### config.mk
export PLATFORM = asap7
export DESIGN_NAME = print_job_queue_flat
export DESIGN_NICKNAME = d
export VERILOG_FILES = /design/src/rtl/print_job_queue_pkg.sv /design/src/rtl/print_job_queue_if.sv /design/src/rtl/print_job_queue_job_fifo.sv /design/src/rtl/print_job_queue.sv /design/src/flat_wrapper.sv
export SDC_FILE = /design/constraint.sdc
export NUM_CORES = 1
export LEC_CHECK = 0
export BUFFER_PORTS_ARGS = -buffer_cell BUFx2_ASAP7_75t_R
export CORE_ASPECT_RATIO = 1.1
export CORE_MARGIN = 1
export CORE_UTILIZATION = 53
export CORNER = BC
export CTS_CLUSTER_DIAMETER = 20
export DETAILED_ROUTE_END_ITERATION = 8
export PLACE_DENSITY = 0.75
export SETUP_SLACK_MARGIN = 15.0
export SLEW_MARGIN = 40
export SYNTH_ARGS = -nofsm -noshare
export SYNTH_HDL_FRONTEND = slang
export SYNTH_HIERARCHICAL = 1
export SYNTH_MINIMUM_KEEP_SIZE = 0
export SYNTH_SLANG_ARGS = --single-unit
### constraint.sdc
# times in ps, capacitances in fF
create_clock -name clk -period 477 [get_ports clk]
set_clock_uncertainty 15 [all_clocks]
set_input_delay 47.7 -clock clk [delete_from_list [all_inputs] [get_ports clk]]
set_output_delay 47.7 -clock clk [all_outputs]
set_load 5 [all_outputs]
### src/rtl/print_job_queue_pkg.sv
// Shared types for the print job path: dispatch FSM states, printer status
// encodings and the default page-count width.
package print_pkg;

  localparam int DEFAULT_PAGE_W = 8;

  typedef enum logic [1:0] {
    IDLE       = 2'd0,
    ISSUE      = 2'd1,
    WAIT_START = 2'd2,
    WAIT_DONE  = 2'd3
  } state_t;

  // Encodings of the printer controller's own state, kept in one place for both blocks
  typedef logic [1:0] prn_status_t;
  localparam prn_status_t SLEEPING = 2'd0;
  localparam prn_status_t WARMING  = 2'd1;
  localparam prn_status_t LOADING  = 2'd2;
  localparam prn_status_t PRINTING = 2'd3;

  function automatic logic printer_idle(input logic warm, input logic loadpage,
                                        input logic printpage);
    return ~(warm | loadpage | printpage);
  endfunction

endpackage

### src/rtl/print_job_queue_if.sv
// Job intake handshake plus the printer push/status link.
// master = job source and printer side, slave = print_job_queue.
interface print_job_queue_if #(
  parameter int PAGE_W = print_pkg::DEFAULT_PAGE_W
) ();

  logic              job_valid;
  logic [PAGE_W-1:0] job_pages;
  logic              job_ready;
  logic              warm;
  logic              loadpage;
  logic              printpage;
  logic              push;
  logic [PAGE_W-1:0] pages;

  modport master (
    output job_valid, job_pages, warm, loadpage, printpage,
    input  job_ready, push, pages
  );

  modport slave (
    input  job_valid, job_pages, warm, loadpage, printpage,
    output job_ready, push, pages
  );

endinterface

### src/rtl/print_job_queue_job_fifo.sv
// Synchronous FIFO of page counts; pointers carry an extra wrap bit so
// full and empty are distinguishable without a separate counter.
module job_fifo #(
  parameter  int DEPTH = 4,
  parameter  int WIDTH = 8,
  localparam int AW    = $clog2(DEPTH)
) (
  input  logic             clk,
  input  logic             rst_n,
  input  logic             wr_en,
  input  logic [WIDTH-1:0] wr_data,
  input  logic             rd_en,
  output logic [WIDTH-1:0] rd_data,
  output logic             full,
  output logic             empty,
  output logic [AW:0]      count
);

  localparam logic [AW:0] PTR_ONE = {{AW{1'b0}}, 1'b1};

  logic [WIDTH-1:0] mem_r [DEPTH];
  logic [AW:0]      wr_ptr_r;
  logic [AW:0]      rd_ptr_r;

  assign count   = wr_ptr_r - rd_ptr_r;
  assign empty   = (wr_ptr_r == rd_ptr_r);
  assign full    = (wr_ptr_r[AW] != rd_ptr_r[AW]) &&
                   (wr_ptr_r[AW-1:0] == rd_ptr_r[AW-1:0]);
  assign rd_data = mem_r[rd_ptr_r[AW-1:0]];

  // Storage and pointers; writes to a full FIFO and reads from an empty one are ignored
  always_ff @(posedge clk or negedge rst_n) begin
    if (!rst_n) begin
      wr_ptr_r <= {(AW+1){1'b0}};
      rd_ptr_r <= {(AW+1){1'b0}};
      for (int i = 0; i < DEPTH; i++) begin
        mem_r[i] <= {WIDTH{1'b0}};
      end
    end else begin
      if (wr_en && !full) begin
        mem_r[wr_ptr_r[AW-1:0]] <= wr_data;
        wr_ptr_r                <= wr_ptr_r + PTR_ONE;
      end
      if (rd_en && !empty) begin
        rd_ptr_r <= rd_ptr_r + PTR_ONE;
      end
    end
  end

endmodule

### src/rtl/print_job_queue.sv
// Buffers print jobs and dispatches them one at a time to the printer
// controller, tracking start/completion, start timeouts and printed pages.
module print_job_queue
  import print_pkg::*;
#(
  parameter  int DEPTH         = 4,
  parameter  int PAGE_W        = DEFAULT_PAGE_W,
  parameter  int START_TIMEOUT = 255,
  parameter  int CNT_W         = 16,
  localparam int QW            = $clog2(DEPTH) + 1
) (
  input  logic                clk,
  input  logic                rst_n,
  print_job_queue_if.slave    bus,
  output logic [QW-1:0]       queued,
  output logic                job_done,
  output logic                start_err,
  output logic                zero_job,
  output logic [CNT_W-1:0]    pages_printed
);

  localparam int          TW      = $clog2(START_TIMEOUT + 1);
  localparam logic [TW-1:0] TO_LAST = TW'(START_TIMEOUT - 1);

  state_t              state_r;
  logic                push_r;
  logic [PAGE_W-1:0]   pages_r;
  logic [TW-1:0]       tmo_r;
  logic                job_done_r;
  logic                start_err_r;
  logic                zero_job_r;
  logic [CNT_W-1:0]    pages_printed_r;

  logic                full_s;
  logic                empty_s;
  logic [PAGE_W-1:0]   head_s;
  logic                accept_s;
  logic                zero_pages_s;
  logic                idle_s;

  assign accept_s     = bus.job_valid & ~full_s;
  assign zero_pages_s = (bus.job_pages == {PAGE_W{1'b0}});
  assign idle_s       = printer_idle(bus.warm, bus.loadpage, bus.printpage);

  job_fifo #(
    .DEPTH (DEPTH),
    .WIDTH (PAGE_W)
  ) u_fifo (
    .clk     (clk),
    .rst_n   (rst_n),
    .wr_en   (accept_s & ~zero_pages_s),
    .wr_data (bus.job_pages),
    .rd_en   (state_r == ISSUE),
    .rd_data (head_s),
    .full    (full_s),
    .empty   (empty_s),
    .count   (queued)
  );

  assign bus.job_ready = ~full_s;
  assign bus.push      = push_r;
  assign bus.pages     = pages_r;
  assign job_done      = job_done_r;
  assign start_err     = start_err_r;
  assign zero_job      = zero_job_r;
  assign pages_printed = pages_printed_r;

  // Dispatch FSM with registered push/pages and completion/timeout pulses
  always_ff @(posedge clk or negedge rst_n) begin
    if (!rst_n) begin
      state_r     <= IDLE;
      push_r      <= 1'b0;
      pages_r     <= {PAGE_W{1'b0}};
      tmo_r       <= {TW{1'b0}};
      job_done_r  <= 1'b0;
      start_err_r <= 1'b0;
    end else begin
      push_r      <= 1'b0;
      job_done_r  <= 1'b0;
      start_err_r <= 1'b0;
      case (state_r)
        IDLE: begin
          if (!empty_s && idle_s) begin
            state_r <= ISSUE;
          end else begin
            state_r <= IDLE;
          end
        end
        ISSUE: begin
          push_r  <= 1'b1;
          pages_r <= head_s;
          tmo_r   <= {TW{1'b0}};
          state_r <= WAIT_START;
        end
        WAIT_START: begin
          // Any printer activity after the push counts as the job having started
          if (!idle_s) begin
            state_r <= WAIT_DONE;
          end else if (tmo_r == TO_LAST) begin
            start_err_r <= 1'b1;
            state_r     <= IDLE;
          end else begin
            tmo_r <= tmo_r + {{(TW-1){1'b0}}, 1'b1};
          end
        end
        WAIT_DONE: begin
          if (idle_s) begin
            job_done_r <= 1'b1;
            state_r    <= IDLE;
          end else begin
            state_r <= WAIT_DONE;
          end
        end
        default: begin
          state_r <= IDLE;
        end
      endcase
    end
  end

  // Zero-page discard pulse and free-running printed-page counter
  always_ff @(posedge clk or negedge rst_n) begin
    if (!rst_n) begin
      zero_job_r      <= 1'b0;
      pages_printed_r <= {CNT_W{1'b0}};
    end else begin
      zero_job_r <= accept_s & zero_pages_s;
      if (bus.printpage) begin
        pages_printed_r <= pages_printed_r + {{(CNT_W-1){1'b0}}, 1'b1};
      end else begin
        pages_printed_r <= pages_printed_r;
      end
    end
  end

endmodule

### src/flat_wrapper.sv
// flat-port wrapper written by rule: the top's interface ports become plain ports
module print_job_queue_flat import print_pkg::*;
#(
  parameter  int DEPTH         = 4,
  parameter  int PAGE_W        = DEFAULT_PAGE_W,
  parameter  int START_TIMEOUT = 255,
  parameter  int CNT_W         = 16,
  localparam int QW            = $clog2(DEPTH) + 1
)
  (clk, rst_n, queued, job_done, start_err, zero_job, pages_printed, bus_job_valid, bus_job_pages, bus_warm, bus_loadpage, bus_printpage, bus_job_ready, bus_push, bus_pages);
  print_job_queue_if #(.PAGE_W(PAGE_W)) bus_i ();
  input  logic clk;
  input  logic rst_n;
  output logic [QW-1:0] queued;
  output logic job_done;
  output logic start_err;
  output logic zero_job;
  output logic [CNT_W-1:0] pages_printed;
  input wire logic [$bits(bus_i.job_valid)-1:0] bus_job_valid;
  input wire logic [$bits(bus_i.job_pages)-1:0] bus_job_pages;
  input wire logic [$bits(bus_i.warm)-1:0] bus_warm;
  input wire logic [$bits(bus_i.loadpage)-1:0] bus_loadpage;
  input wire logic [$bits(bus_i.printpage)-1:0] bus_printpage;
  output wire logic [$bits(bus_i.job_ready)-1:0] bus_job_ready;
  output wire logic [$bits(bus_i.push)-1:0] bus_push;
  output wire logic [$bits(bus_i.pages)-1:0] bus_pages;
  assign bus_i.job_valid = bus_job_valid;
  assign bus_i.job_pages = bus_job_pages;
  assign bus_i.warm = bus_warm;
  assign bus_i.loadpage = bus_loadpage;
  assign bus_i.printpage = bus_printpage;
  assign bus_job_ready = bus_i.job_ready;
  assign bus_push = bus_i.push;
  assign bus_pages = bus_i.pages;
  print_job_queue #(.DEPTH(DEPTH), .PAGE_W(PAGE_W), .START_TIMEOUT(START_TIMEOUT), .CNT_W(CNT_W)) u_core (.clk(clk), .rst_n(rst_n), .bus(bus_i), .queued(queued), .job_done(job_done), .start_err(start_err), .zero_job(zero_job), .pages_printed(pages_printed));
endmodule
### asap7_excerpts/config.mk
# Excerpt of asap7/config.mk
# The design's config.mk overrides what is set with ?=.
export DONT_USE_CELLS          = *x1p*_ASAP7* *xp*_ASAP7*
export DONT_USE_CELLS          += SDF* ICG*
export IO_PLACER_H             ?= M4
export IO_PLACER_V             ?= M5
export MIN_ROUTING_LAYER       ?= M2
export MIN_CLK_ROUTING_LAYER   ?= M4
export MAX_ROUTING_LAYER       ?= M7
### asap7_excerpts/tech.lef
# Excerpt of asap7/lef/asap7_tech_1x_201209.lef
LAYER M1
  TYPE ROUTING ;
  DIRECTION VERTICAL ;
  PITCH 0.036 ;
  WIDTH 0.018 ;
END M1
LAYER M2
  TYPE ROUTING ;
  DIRECTION HORIZONTAL ;
  WIDTH 0.018 ;
  PITCH 0.045 0.036 ;
END M2
LAYER M3
  TYPE ROUTING ;
  DIRECTION VERTICAL ;
  PITCH 0.036 ;
  WIDTH 0.018 ;
END M3
LAYER M4
  TYPE ROUTING ;
  DIRECTION HORIZONTAL ;
  PITCH 0.048 ;
  WIDTH 0.024 ;
END M4
LAYER M5
  TYPE ROUTING ;
  DIRECTION VERTICAL ;
  PITCH 0.048 ;
  WIDTH 0.024 ;
END M5
LAYER M6
  TYPE ROUTING ;
  DIRECTION HORIZONTAL ;
  PITCH 0.064 ;
  WIDTH 0.032 ;
END M6
LAYER M7
  TYPE ROUTING ;
  DIRECTION VERTICAL ;
  PITCH 0.064 ;
  WIDTH 0.032 ;
  TYPE ROUTING ;
  DIRECTION VERTICAL ;
END M7
# Excerpt of asap7/lef/asap7sc7p5t_28_R_1x_220121a.lef
SITE asap7sc7p5t
  CLASS CORE ;
  SIZE 0.054 BY 0.270 ;
END asap7sc7p5t
### asap7_excerpts/setRC.tcl
# Excerpt of asap7/setRC.tcl
# kohm/um and fF/um, for estimates until the routed wires are extracted.
set_layer_rc -layer M2 -resistance 4.62311E-02 -capacitance 1.84542E-01
set_layer_rc -layer M3 -resistance 3.63251E-02 -capacitance 1.53955E-01
set_layer_rc -layer M4 -resistance 2.03083E-02 -capacitance 1.89434E-01
set_layer_rc -layer M5 -resistance 1.93005E-02 -capacitance 1.71593E-01
set_layer_rc -layer M6 -resistance 1.18619E-02 -capacitance 1.76146E-01
set_layer_rc -layer M7 -resistance 1.25311E-02 -capacitance 1.47030E-01
set_wire_rc -signal -resistance 3.23151E-02 -capacitance 1.73323E-01
set_wire_rc -clock -resistance 5.13971E-02 -capacitance 1.44549E-01
### asap7_excerpts/cells.lib
/* Excerpt of the cell library that the flow read, with its values unchanged. It holds, for a
   selection of cell families, the type with the most instances after synthesis (run 1). Some cells
   of the worst setup path after layout (run 1) are included. Some of that path's arcs have their
   delay table, with only the index points near the path's slews and loads. Of an arc's conditions,
   only those that set its delay on the path are kept. The other tables are samples, cut to their
   first index points. All files have the units and conditions of the first. Other cells, attributes
   and tables are omitted. */
/* asap7/lib/NLDM/asap7sc7p5t_AO_RVT_FF_nldm_211120.lib.gz */
library (asap7sc7p5t_AO_RVT_FF_nldm_211120) {
  delay_model : table_lookup;
  capacitive_load_unit (1,ff);
  leakage_power_unit : "1pW";
  time_unit : "1ps";
  voltage_unit : "1V";
  nom_temperature : 0;
  nom_voltage : 0.77;
  operating_conditions (PVT_0P77V_0C) {
    process : 1;
    temperature : 0;
    voltage : 0.77;
  }
  cell (AO21x1_ASAP7_75t_R) {
    area : 0.08748;
    leakage_power () {
      value : 82.0151;
    }
    pin (Y) {
      direction : output;
      function : "(A1 * A2) + (B)";
    }
    pin (A1) {
      direction : input;
      capacitance : 0.620008;
    }
    pin (A2) {
      direction : input;
      capacitance : 0.634173;
    }
    pin (B) {
      direction : input;
      capacitance : 0.634463;
    }
  }
}
/* asap7/lib/NLDM/asap7sc7p5t_INVBUF_RVT_FF_nldm_220122.lib.gz */
library (asap7sc7p5t_INVBUF_RVT_FF_nldm_211120) {
  lu_table_template (delay_template_7x7_x1) {
    variable_1 : input_net_transition;
    variable_2 : total_output_net_capacitance;
  }
  cell (BUFx2_ASAP7_75t_R) {
    area : 0.0729;
    pin (Y) {
      direction : output;
      function : "A";
      timing () {
        related_pin : "A";
        timing_sense : positive_unate;
        timing_type : combinational;
        cell_rise (delay_template_7x7_x1) {
          index_1 ("5, 10");
          index_2 ("2.88, 5.76");
          values ( \
            "15.1458, 19.2469", \
            "16.6819, 20.7855" \
          );
        }
      }
    }
    pin (A) {
      direction : input;
      capacitance : 0.577042;
    }
  }
  cell (INVx1_ASAP7_75t_R) {
    area : 0.04374;
    leakage_power () {
      value : 32.6162;
    }
    pin (Y) {
      direction : output;
      function : "!A";
      timing () {
        related_pin : "A";
        timing_sense : negative_unate;
        timing_type : combinational;
        cell_fall (delay_template_7x7_x1) {
          index_1 ("40, 80, 160");
          index_2 ("5.76, 11.52");
          values ( \
            "27.2499, 40.9069", \
            "35.6269, 53.035", \
            "45.8437, 69.4384" \
          );
        }
      }
    }
    pin (A) {
      direction : input;
      capacitance : 0.683716;
    }
  }
}
/* asap7/lib/NLDM/asap7sc7p5t_SIMPLE_RVT_FF_nldm_211120.lib.gz */
library (asap7sc7p5t_SIMPLE_RVT_FF_nldm_250407) {
  lu_table_template (delay_template_7x7) {
    variable_1 : input_net_transition;
    variable_2 : total_output_net_capacitance;
  }
  cell (FAx1_ASAP7_75t_R) {
    area : 0.20412;
    pin (CON) {
      direction : output;
      function : "(!A * !B) + (!A * !CI) + (!B * !CI)";
      timing () {
        related_pin : "CI";
        timing_sense : negative_unate;
        timing_type : combinational;
        when : "(A * !B)";
        cell_fall (delay_template_7x7) {
          index_1 ("20, 40, 80");
          index_2 ("0.72, 1.44, 2.88");
          values ( \
            "15.3452, 18.5059, 24.4997", \
            "19.2568, 23.4233, 30.4684", \
            "24.2047, 29.6151, 38.8998" \
          );
        }
      }
    }
    pin (SN) {
      direction : output;
      function : "(A * B * !CI) + (A * !B * CI) + (!A * B * CI) + (!A * !B * !CI)";
    }
    pin (A) {
      direction : input;
      capacitance : 2.04328;
    }
    pin (B) {
      direction : input;
      capacitance : 2.24198;
    }
    pin (CI) {
      direction : input;
      capacitance : 1.65129;
    }
  }
  cell (NAND2x1_ASAP7_75t_R) {
    area : 0.08748;
    cell_leakage_power : 73.0228;
    leakage_power () {
      value : 73.0228;
    }
    pin (Y) {
      direction : output;
      function : "(!A) + (!B)";
      timing () {
        related_pin : "A";
        timing_sense : negative_unate;
        timing_type : combinational;
        cell_rise (delay_template_7x7) {
          index_1 ("20, 40, 80, 160");
          index_2 ("1.44, 2.88");
          values ( \
            "14.6909, 18.764", \
            "19.5726, 24.8797", \
            "26.6672, 33.6571", \
            "37.2873, 46.4897" \
          );
        }
      }
    }
    pin (A) {
      direction : input;
      capacitance : 1.07898;
    }
    pin (B) {
      direction : input;
      capacitance : 1.08055;
    }
  }
  cell (XNOR2x2_ASAP7_75t_R) {
    area : 0.16038;
    pin (Y) {
      direction : output;
      function : "(A * B) + (!A * !B)";
      timing () {
        related_pin : "A";
        timing_sense : non_unate;
        timing_type : combinational;
        cell_rise (delay_template_7x7) {
          index_1 ("20, 40");
          index_2 ("1.44, 2.88");
          values ( \
            "23.9129, 26.1828", \
            "26.8231, 29.0927" \
          );
        }
      }
    }
    pin (A) {
      direction : input;
      capacitance : 1.08224;
    }
    pin (B) {
      direction : input;
      capacitance : 1.01434;
    }
  }
}
/* asap7/lib/NLDM/asap7sc7p5t_SEQ_RVT_FF_nldm_220123.lib */
library (asap7sc7p5t_SEQ_RVT_FF_nldm_220123) {
  power_lut_template (passive_power_template_7x1) {
    variable_1 : input_transition_time;
  }
  cell (DFFASRHQNx1_ASAP7_75t_R) {
    area : 0.37908;
    leakage_power () {
      value : 190.671;
    }
    pin (QN) {
      direction : output;
      function : "IQN";
    }
    pin (CLK) {
      direction : input;
      capacitance : 0.503152;
      internal_power () {
        when : "(!D * !RESETN * !SETN * !QN)";
        rise_power (passive_power_template_7x1) {
          index_1 ("5, 10");
          values ( \
            "0.3345, 0.32966" \
          );
        }
      }
    }
    pin (D) {
      direction : input;
      capacitance : 0.623429;
    }
    pin (RESETN) {
      direction : input;
      capacitance : 0.802909;
    }
    pin (SETN) {
      direction : input;
      capacitance : 1.16446;
    }
    ff (IQN,IQNN) {
      clear : "!SETN";
      clocked_on : "CLK";
      next_state : "!D";
      preset : "!RESETN";
    }
  }
}
Cells and area after synthesis (run 1), for the excerpt's cell types

Cells by type:

| cell type        | count | total area (µm²) |
|---|---|---|
| DFFASRHQNx1      | 76    | 28.810 |
| INVx1            | 62    | 2.712 |
| NAND2x1          | 28    | 2.449 |
| AO21x1           | 19    | 1.662 |
| XNOR2x2          | 15    | 2.406 |
| BUFx2            | 13    | 0.948 |
| FAx1             | 1     | 0.204 |
| other types (30) | 160   | 17.977 |
| total            | 374   | 57.168 |

Cell delays on the worst setup path of the routed design (run 1)

Extracted parasitics: loads include the wires, and delays are computed at the effective capacitance, not at the whole load.

Path type: reg2out
Launch clock arrival: 45.7 ps

Arc by arc:

| cell type   | timing arc | edge in and out | wire delay to the input (ps) | input slew (ps) | output load (fF) | cell delay (ps) | output arrival (ps) |
|---|---|---|---|---|---|---|---|
| DFFASRHQNx1 | CLK -> QN  | rise -> rise    | 0.0                          | 16.5            | 9.66             | 69.8            | 115.5 |
| INVx1       | A -> Y     | rise -> fall    | 1.4                          | 68.9            | 10.77            | 46.2            | 163.1 |
| NAND2x1     | A -> Y     | fall -> rise    | 1.5                          | 70.2            | 1.68             | 26.0            | 190.6 |
| FAx1        | CI -> CON  | rise -> fall    | 0.1                          | 28.0            | 1.25             | 19.5            | 210.2 |
| XNOR2x2     | A -> Y     | fall -> rise    | 0.1                          | 30.5            | 0.59             | 24.1            | 234.4 |
| BUFx2       | A -> Y     | rise -> rise    | 0.0                          | 6.8             | 5.21             | 18.7            | 253.2 |

Data arrival time: 253.7 ps
Data required time: 414.3 ps
Slack: 160.6 ps

==> reports/qor.yml, run 1 <==
worst_ep_arrival_time_ps: 254
syn_area_um2: 57.2
drcViolationCount: 0
final_core_utilization_pct: 63.1
grt_overflow_total: 0
grt_pass1_vias: 3465
yosys_register_bits: 76
route.m3.wl_um: 509
maxCapViolCount: 0
grt_pass1_wl_mm: 1.59
wl_m2_um: 331
synth_comb_area_leader: "simple AND/OR/NAND/NOR gates"
via_count: 3823
ios: 46
max_freq_mhz: 3160
holdCritPathClass: "in2reg"
synthCells: 374
root_buffer: "BUFx4"
synth_xor_area_share_pct: 6.94
leakage_nw: 30.1
ir_drop_mv: 8.91
grt_usage_pct: 8.05
rsz0062_at_grt: "no"
post-place-ws_ps: 174
slew_viol_final: 0
setup_viol: 0
clkLatencyLatePin_ps: 47
antenna_left: 0
num_rows: 40
routedWlPerCell_um: 1.68
end_kind: "primary output"
fin_tns_setup_ps: 0
pwr_density_cell_nw_per_um2: 18800
synth_ff_type: "DFFASRHQNx1"
numCtsBuffers: 9
async_reset_ff_share_pct: 100
initial_core_util_pct: 53.9
die_x_um: 11.9
io_buffer_count: 45
fin_nets: 508
fillers: 534
worstMarginPinSlew_ps: 107
hold_violations: 0
synthSimpleGateAreaFrac_pct: 18.4
detail_route.vias_per_cell: 6.61
critPathLaunchType: "register"
avgSynthCellArea_um2: 0.153
final.period_utilization_pct: 66.3
crit_type: "reg2out"
htreeDepth: 3
cts_sinks: 76
maxSlewHeadroom_pct: 66.5
place_hpwl_um: 729
syn2layout_area_growth_pct: 17.1
first_iter_violations: 78
dieArea_um2: 153
clk_pin_slew_ps: 17
yosys.area_share.adder_pct: 0.357
seq_area_um2: 28.8
die_h_um: 12.9
ys_warn_count: 34
antenna_cells: 0
synth_compound_area_share_pct: 16.2
core-area_um2: 106
firstDrtPassIters: 4
crit_required_ps: 414
setup_ws_ps: 161
cts_tree: "built"
gp_congestion: 0.501
wl_m4_um: 100
hold_slack_ps: 3.27
synth_sequential_area_ratio_pct: 50.4
multi_input_area_um2: 23.9
grt_max_degree: 77
clockBufferDepth: 2
synth_cell_types: 37
min_period_ps: 316
outcome: "finished, final reports clean"
wl_um: 970
path_max_fanout: 13
drive_above_1_share_pct: 25.1
## cell usage after synthesis, drive strengths merged (3+ instances only)
master	count	area share, %
DFFASRHQN	76	50
AO21	19	2.9
OR4	9	1.7
AO32	16	3.3
XOR2	3	0.89
AND2	10	1.5
OR3	14	2.3
OAI21	4	0.82
OAI22	16	4.1
XNOR2	21	6.0
AND4	5	0.89
AOI21	3	0.61
OA21	8	1.4
BUF	18	2.8
AND3	10	1.5
OR5	7	1.4
OR2	5	0.82
NAND2	28	4.3
INV	63	4.8
OA211	11	2.2
NOR2	18	2.8
## metrics by stage
step	power, mW	area [um2]	std cells
4_1_cts	1.26	66.2	574
2_1_floorplan	1.03	60.4	448
3_5_place_dp	1.12	64.6	557
5_1_grt	1.31	67.0	578
3_3_place_gp	1.11	64.6	557
6_report	1.26	67.0	578
## final timing paths
| path | startpoint | to | slack, ps | cells past startpoint |
|---|---|---|---|---|
| setup reg to reg | u_core/u_fifo/rd_ptr_r[1] | u_core/u_fifo/wr_ptr_r[2] | 167 | 9 |
| hold reg to reg | u_core/u_fifo/mem_r[25] | u_core/u_fifo/mem_r[25] | 25 | 1 |
| min in group asynchronous | rst_n | u_core/job_done | 8 | 3 |
| setup / recovery | u_core/u_fifo/rd_ptr_r[0] | queued[2] | 161 | 5 |
| max in group asynchronous | rst_n | u_core/u_fifo/rd_ptr_r[0] | 413 | 3 |
| hold / removal | bus_job_pages[2] | u_core/u_fifo/mem_r[10] | 3 | 2 |
## cells in the final DEF, fill, tap and decap left out, drive strengths merged, types with 3 or more instances in the layout
cell type	n
AND2	10
AND3	10
AND4	5
AO21	19
AO32	16
AOI21	3
BUF	65
DFFASRHQN	76
INV	66
NAND2	28
NOR2	18
OA21	8
OA211	11
OAI21	4
OAI22	16
OR2	5
OR3	14
OR4	9
OR5	7
TIEHI	76
XNOR2	21
XOR2	3
## registers in the layout (all words and copies together) (netlist names)
register	flops
u_core/tmo_r	8
u_core/start_err	1
u_core/u_fifo/rd_ptr_r	3
u_core/pages_printed	16
u_core/bus.pages	8
u_core/job_done	1
u_core/zero_job	1
u_core/u_fifo/mem_r	32
u_core/state_r	2
u_core/u_fifo/wr_ptr_r	3
u_core/bus.push	1
## where the power goes
part,switching [mW],internal (mW),total (mW)
sequential,0.0922,0.367,0.460
combinational,0.364,0.295,0.659
clock,0.0830,0.0599,0.143
## repair_timing
action,CTS,global route
hold endpoints to repair,1,10
hold buffers,1,2
gates resized for setup,0,0
setup buffers,0,0
## critical path, cell delays in order, from the launching register on
cell and delay, ps:
DFFASRHQNx1 70, INVx1 46, NAND2x1 26, FAx1 20, XNOR2x2 24, BUFx2 19
## logic make-up after synthesis
logic type	count (synthesis)
buffers and inverters	81
xor gates and xnor gates	24
DFF	76
AOI/OAI and AO/OA	80
other	2
adders and majority gates	1
and+or+nand+nor	110
## area by class of cell
type / instances / share of cell area [%]
clock buffer: 13 / 1.81
sequential: 76 / 43.0
multi-input combinational: 215 / 35.7
inverter: 63 / 4.14
tap: 80 / 3.48
timing repair buffer: 52 / 6.47
clock inverter: 3 / 0.414
tie: 76 / 4.96
## per-layer routing
metal / vias up / share of wire (%) / track usage, %
M1: 1410 / - / -
M4: 39 / 10 / 2.58
M7: - / 0 / 0
M2: 2127 / 34 / 17.7
M3: 247 / 52 / 16.8
M6: 0 / 0 / 0
M5: 0 / 2.9 / 2.41
(Power assumes the default switching activity.)
==> run 2, diff against run 1 <==
--- a/config.mk
+++ b/config.mk
@@ -5,6 +5,7 @@
 export SDC_FILE = /design/constraint.sdc
 export NUM_CORES = 1
 export LEC_CHECK = 0
+export ABC_AREA = 1
 export BUFFER_PORTS_ARGS = -buffer_cell BUFx2_ASAP7_75t_R
 export CORE_ASPECT_RATIO = 1.1
 export CORE_MARGIN = 1
@@ -12,7 +13,7 @@
 export CORNER = BC
 export CTS_CLUSTER_DIAMETER = 20
 export DETAILED_ROUTE_END_ITERATION = 8
-export PLACE_DENSITY = 0.75
+export PLACE_DENSITY = 0.77
 export SETUP_SLACK_MARGIN = 15.0
 export SLEW_MARGIN = 40
 export SYNTH_ARGS = -nofsm -noshare
==> constraint.sdc (replaced) <==
# times in ps, capacitances in fF
create_clock -name clk -period 277 [get_ports clk]
set_clock_uncertainty 15 [all_clocks]
set_input_delay 27.7 -clock clk [delete_from_list [all_inputs] [get_ports clk]]
set_output_delay 27.7 -clock clk [all_outputs]
set_load 5 [all_outputs]
==> run 2 against run 1 <==
Routed wire length rose by 19%. Hold slack got worse by 1.1 ps. Cell count rose by 28%. Worst setup slack got worse by 140 ps. Power rose by 97%. Critical path type is now reg2reg. Combinational power rose by 130%. Clock-buffer cell count fell by 3. Sequential share of layout area fell by 8.5 points. Synthesized area rose by 27%. Global-route usage fell by 0.19 points. Non-clock buffer count rose by 37. Critical endpoint is now u_core/u_fifo/mem_r[13].
==> reports/qor.yml, run 2 <==
outcome: "finished, final reports clean"
clkLatencyLatePin_ps: 48
yosysTopAreaCell: "DFFASRHQNx1"
syn2layout_area_growth_pct: 15.3
fillers: 678
path_max_fanout: 17
clockBufferDepth: 2
dieArea_um2: 187
synth_compound_area_share_pct: 13.7
fin_tns_setup_ps: 0
synth_xor_area_share_pct: 5.84
ys_top_cells_by_area: "DFFASRHQNx1 (40%), NAND3x1 (8.4%), OAI21x1 (7.2%)"
antenna_cells: 0
drcViolationCount: 0
holdCritPathClass: "in2reg"
synthCells: 498
gp_congestion: 0.526
placed_cells: 693
yosys.area.top_type_share_pct: 39.8
synth_cell_types: 33
worstMarginPinSlew_ps: 97.9
final_cell_mix: "INVx1 (85), BUFx2 (77), DFFASRHQNx1 (76), TIEHIx1 (76), NOR2x1 (53)"
first_iter_violations: 147
synth_common_cells: "INVx1 (86), DFFASRHQNx1 (76), NOR2x1 (53)"
rsz0062_at_grt: "yes"
io_buffer_count: 45
leakage_nw: 40.7
detail_route.vias_per_cell: 6.01
clkPwrFrac_pct: 10.0
syn_area_um2: 72.4
grt_overflow_total: 0
core-area_um2: 135
synth_sequential_area_ratio_pct: 39.8
num_rows: 45
die_h_um: 14.3
largest_reg_flops: 32
antenna_left: 0
clk_pin_slew_ps: 19
maxCapViolCount: 0
largest_register: "u_core/u_fifo/mem_r"
crit_slowest_cell: "DFFASRHQNx1"
grt_max_degree: 48
grt_pass1_wl_mm: 1.96
root_buffer: "BUFx4"
avgSynthCellArea_um2: 0.145
maxSlewHeadroom_pct: 69.4
grt_pass1_vias: 4271
sequentialPowerShare_pct: 28.8
yosys.area_share.adder_pct: 0.282
ir_drop_mv: 17.0
cts_tree: "built"
switching_share_pct: 49.7
routedWlPerCell_um: 1.55
pwr_density_cell_nw_per_um2: 29700
fin_nets: 662
switching_power_mw: 1.23
max_freq_mhz: 3930
p_comb_share_pct: 61.2
drive_above_1_share_pct: 29.4
hold_slack_ps: 2.13
htreeDepth: 3
layout.cells.non_filler: 742
end_kind: "register"
internal-power_mw: 1.25
synth_ff_type: "DFFASRHQNx1"
ios: 46
ys_warn_count: 34
final.period_utilization_pct: 91.8
wl_mm: 1.15
via_count: 4456
place_hpwl_um: 877
async_reset_ff_share_pct: 100
synth_comb_area_leader: "simple AND/OR/NAND/NOR gates"
multi_input_area_um2: 36.1
seq_area_um2: 28.8
crit_required_ps: 296
yosysMostFrequentCell: "INVx1"
min_period_ps: 254
cts_sinks: 76
die_x_um: 13.1
initial_core_util_pct: 53.8
worst_ep_arrival_time_ps: 273
crit_type: "reg2reg"
numCtsBuffers: 9
critPathLaunchType: "register"
total_power_mw: 2.48
firstDrtPassIters: 2
synthSimpleGateAreaFrac_pct: 30.0
slew_viol_final: 0
worstPathCellList: "BUFx3, XNOR2x1, NAND2x2, NOR2x1, INVx1, AND3x1, INVx1, AOI21x1, BUFx5, NAND3x1, NAND2x2"
final_common_cell: "INVx1"
final_core_utilization_pct: 62.1
grt_usage_pct: 7.86
hold_violations: 0
slowest_delay_ps: 47
yosys_register_bits: 76
setup_viol: 0
==> run 2: cell count changes after synthesis, sizes merged, moves of 16 or more <==
cell / change
NOR2: +45
OAI21: +41
NAND3: +36
NAND2: +35
INV: +32
AO32: -16
==> run 2: metal layers <==
layer | wire [um] | share of wire, % | track usage (%) | vias up
M4 | 76 | 6.6 | 2.14 | 34
M7 | 0 | 0 | 0 | -
M3 | 612 | 53 | 16.4 | 168
M6 | 0 | 0 | 0 | 0
M1 | - | - | - | 1745
M5 | 27 | 2.3 | 2.59 | 0
M2 | 437 | 38 | 17.1 | 2509
==> run 2: cell type report <==
class | count | share of cell area (%)
Clock buffer | 10 | 1.19
Clock inverter | 6 | 0.576
Inverter | 95 | 5.22
Multi-Input combinational cell | 300 | 43.2
Sequential cell | 76 | 34.5
Tap cell | 90 | 3.14
Tie cell | 76 | 3.98
Timing Repair Buffer | 89 | 8.20
==> run 2: final timing paths <==
path / startpoint / to / slack [ps] / depth (start not counted)
max: u_core/u_fifo/rd_ptr_r[0] / u_core/u_fifo/mem_r[13] / 23 / 11
min: bus_job_pages[1] / u_core/u_fifo/mem_r[17] / 2 / 4
max reg2reg: u_core/u_fifo/rd_ptr_r[0] / u_core/u_fifo/mem_r[13] / 23 / 11
min reg2reg: u_core/u_fifo/wr_ptr_r[2] / u_core/u_fifo/wr_ptr_r[2] / 30 / 1
max in group asynchronous: rst_n / u_core/tmo_r[0] / 195 / 5
min in group asynchronous: rst_n / u_core/pages_printed[12] / 10 / 5
==> run 2: critical path: cells and delay by family (launching register included) <==
family / cells / cell delay [ps]
compound gates: 1 / 12
xor+xnor: 1 / 17
buf+inv: 4 / 69
flops: 1 / 47
simple gates: 5 / 72
==> run 2: what timing repair did <==
action / CTS / global route
setup endpoints to repair: 2 / 32
resized for setup: 4 / 4
gates cloned: 0 / 0
setup buffers: 1 / 1
hold buffers: 28 / 3
hold endpoints to repair: 69 / 6
==> run 2: power by group through the flow <==
stage / clock, mW / sequential (mW) / combinational (mW)
after floorplan: 0 / 0.708 / 1.41
after global placement: 0 / 0.726 / 1.48
after detailed placement: 0 / 0.730 / 1.50
after CTS: 0.252 / 0.718 / 1.52
after global routing: 0.264 / 0.726 / 1.59
final: 0.249 / 0.716 / 1.52
==> run 2: kinds of logic after synthesis <==
logic type | Yosys count
AO/OA/AOI/OAI | 91
XOR/XNOR | 26
adder cells (fa/ha/maj) | 1
other | 2
flip-flops | 76
AND/OR/NAND/NOR | 182
buffers and inverters | 120
==> run 2: through the flow <==
step | setup slack [ps] | instance area (um2)
after CTS | 19.2 | 83.2
final | 22.7 | 83.5
after global routing | 15.3 | 83.5
after floorplan | 16.8 | 75.7
after global placement | 36.6 | 79.5
after detailed placement | 34.1 | 79.5
==> run 3, diff against run 2 <==
--- a/config.mk
+++ b/config.mk
@@ -14,6 +14,7 @@
 export CTS_CLUSTER_DIAMETER = 20
 export DETAILED_ROUTE_END_ITERATION = 8
 export PLACE_DENSITY = 0.77
+export RECOVER_POWER = 50
 export SETUP_SLACK_MARGIN = 15.0
 export SLEW_MARGIN = 40
 export SYNTH_ARGS = -nofsm -noshare
==> run 3 against run 2 <==
Power shrank 0.19%. Critical path type unchanged. Die area unchanged. Utilization is 0.18 points lower. Maximum frequency hardly changed. Routed wire length hardly changed. Cell count unchanged. Register-to-register slack hardly changed. Via count rose by 0.22%. Design area is 0.30% lower. Worst setup slack barely moved. Clock power about the same. Largest cell class unchanged.
==> reports/qor.yml, run 3 (synthesis gave the netlist of run 2 again) <==
numCtsBuffers: 9
cts_tree: "built"
syn2layout_area_growth_pct: 15.0
crit_required_ps: 296
firstDrtPassIters: 2
slew_viol_final: 0
clkLatencyLatePin_ps: 48
worstMarginPinSlew_ps: 178
critPathLaunchType: "register"
num_rows: 45
htreeDepth: 3
worst_ep_arrival_time_ps: 273
finalInstanceArea_um2: 83.3
holdCritPathClass: "in2reg"
core-area_um2: 135
grt_overflow_total: 0
path_max_fanout: 17
drcViolationCount: 0
clk_pin_slew_ps: 19
post-place-ws_ps: 34.1
initial_core_util_pct: 53.8
crit_buf_inv: 4
maxCapViolCount: 0
gp_congestion: 0.526
place_area_um2: 79.5
ir_drop_mv: 16.8
wl_mm: 1.15
grt_usage_pct: 7.86
io_buffer_count: 45
die_x_um: 13.1
final_cell_mix: "INVx1 (85), BUFx2 (78), DFFASRHQNx1 (76), TIEHIx1 (76), NOR2x1 (54)"
crit_type: "reg2reg"
total_power_mw: 2.48
place_hpwl_um: 877
drive_above_1_share_pct: 29.0
leakage_nw: 40.5
rr_worst_depth: 11
whs_path_depth: 4
detail_route.vias_per_cell: 6.02
slowest_delay_ps: 47
fillers: 682
hold_end: "u_core/u_fifo/mem_r[17]"
hp-start: "bus_job_pages[1]"
rsz0062_at_grt: "yes"
largest_register: "u_core/u_fifo/mem_r"
final_core_utilization_pct: 61.9
cpLargestDelayFamily: "simple AND/OR/NAND/NOR gates"
clockBufferDepth: 2
fin_nets: 662
end_kind: "register"
final_common_cell: "INVx1"
min_period_ps: 254
dieArea_um2: 187
final.period_utilization_pct: 91.8
antenna_left: 0
r2r-start: "u_core/u_fifo/rd_ptr_r[0]"
die_h_um: 14.3
max_freq_mhz: 3930
root_buffer: "BUFx4"
largest_reg_flops: 32
routedWlPerCell_um: 1.55
grt_max_degree: 48
r2r-end: "u_core/u_fifo/mem_r[13]"
fin_tns_setup_ps: 0
setup_ws_ps: 22.7
maxSlewHeadroom_pct: 44.3
first_iter_violations: 136
setup_viol: 0
worstPathCellList: "BUFx3, XNOR2x1, NAND2x2, NOR2x1, INVx1, AND3x1, INVx1, AOI21x1, BUFx5, NAND3x1, NAND2x2"
antenna_cells: 0
hold_violations: 0
outcome: "finished, final reports clean"
ios: 46
grt_pass1_wl_mm: 1.96
crit_slowest_cell: "DFFASRHQNx1"
via_count: 4466
cts_sinks: 76
ff2ff_setup_slack_ps: 23
pwr_density_cell_nw_per_um2: 29800
grt_pass1_vias: 4271
## run 3: changes by cell type in the layout (fill, tap and decap cells not counted)
cell	before	now
BUFx6f	2	1
NAND2x1	28	30
NAND2x2	35	33
BUFx2	77	78
NOR2x1	53	54
NOR2x2	10	9
## run 3: worst max path at each step
stage	slack, ps	cells after the start	start	end
5_1_grt	15	11	u_core/u_fifo/rd_ptr_r[0]	u_core/u_fifo/mem_r[19]
3_3_place_gp	37	9	u_core/u_fifo/wr_ptr_r[2]	u_core/u_fifo/mem_r[5]
4_1_cts	19	6	u_core/u_fifo/rd_ptr_r[0]	queued[2]
3_5_place_dp	34	9	u_core/u_fifo/rd_ptr_r[2]	u_core/u_fifo/mem_r[3]
6_report	23	11	u_core/u_fifo/rd_ptr_r[0]	u_core/u_fifo/mem_r[13]
2_1_floorplan	17	12	u_core/u_fifo/rd_ptr_r[0]	u_core/u_fifo/mem_r[0]
## run 3: repair_timing
| action | in CTS | in global routing |
|---|---|---|
| resized for setup | 4 | 4 |
| hold buffers | 28 | 3 |
| pin swaps | 0 | 0 |
| setup endpoints to repair | 2 | 32 |
| setup buffers | 1 | 1 |
| hold endpoints to repair | 69 | 6 |
## run 3: final cells by class
type / count / area [um2] / share of cell area [%]
repair buffers: 89 / 6.78 / 8.14
inverters: 95 / 4.36 / 5.23
clock buffers: 10 / 0.991 / 1.19
tie cells: 76 / 3.32 / 3.99
well taps: 90 / 2.62 / 3.15
flip-flops and latches: 76 / 28.8 / 34.6
clock inverters: 6 / 0.481 / 0.578
multi-input cells: 300 / 35.9 / 43.1
## run 3: through the flow
step                cells  hold slack [ps]
floorplan             572            -4.20
global placement      693             28.1
detailed placement    693             27.5
CTS                   738           0.0171
global route          742            0.280
finish                742             2.12
## run 3: worst register-to-register path: cells and delay by family (launching register included)
family / cells / stage delay [ps]
flip-flops: 1 / 47
XOR/XNOR: 1 / 17
AND/OR/NAND/NOR: 5 / 80
buffers and inverters: 4 / 69
AO/OA/AOI/OAI: 1 / 12
## run 3: power by group
part	internal [mW]	leakage (nW)	switching, mW
clock network	0.0945	1.07	0.154
logic	0.564	30.9	0.951
registers	0.590	8.54	0.126
## run 3: layer usage
metal | routed length (um) | up-vias | part of all wire [%] | global-route usage [%]
M1 | - | 1745 | - | -
M2 | 435 | 2511 | 38 | 17.1
M3 | 610 | 176 | 53 | 16.4
M4 | 78 | 34 | 6.8 | 2.14
M5 | 27 | 0 | 2.3 | 2.59
M6 | 0 | 0 | 0 | 0
M7 | 0 | - | 0 | 0
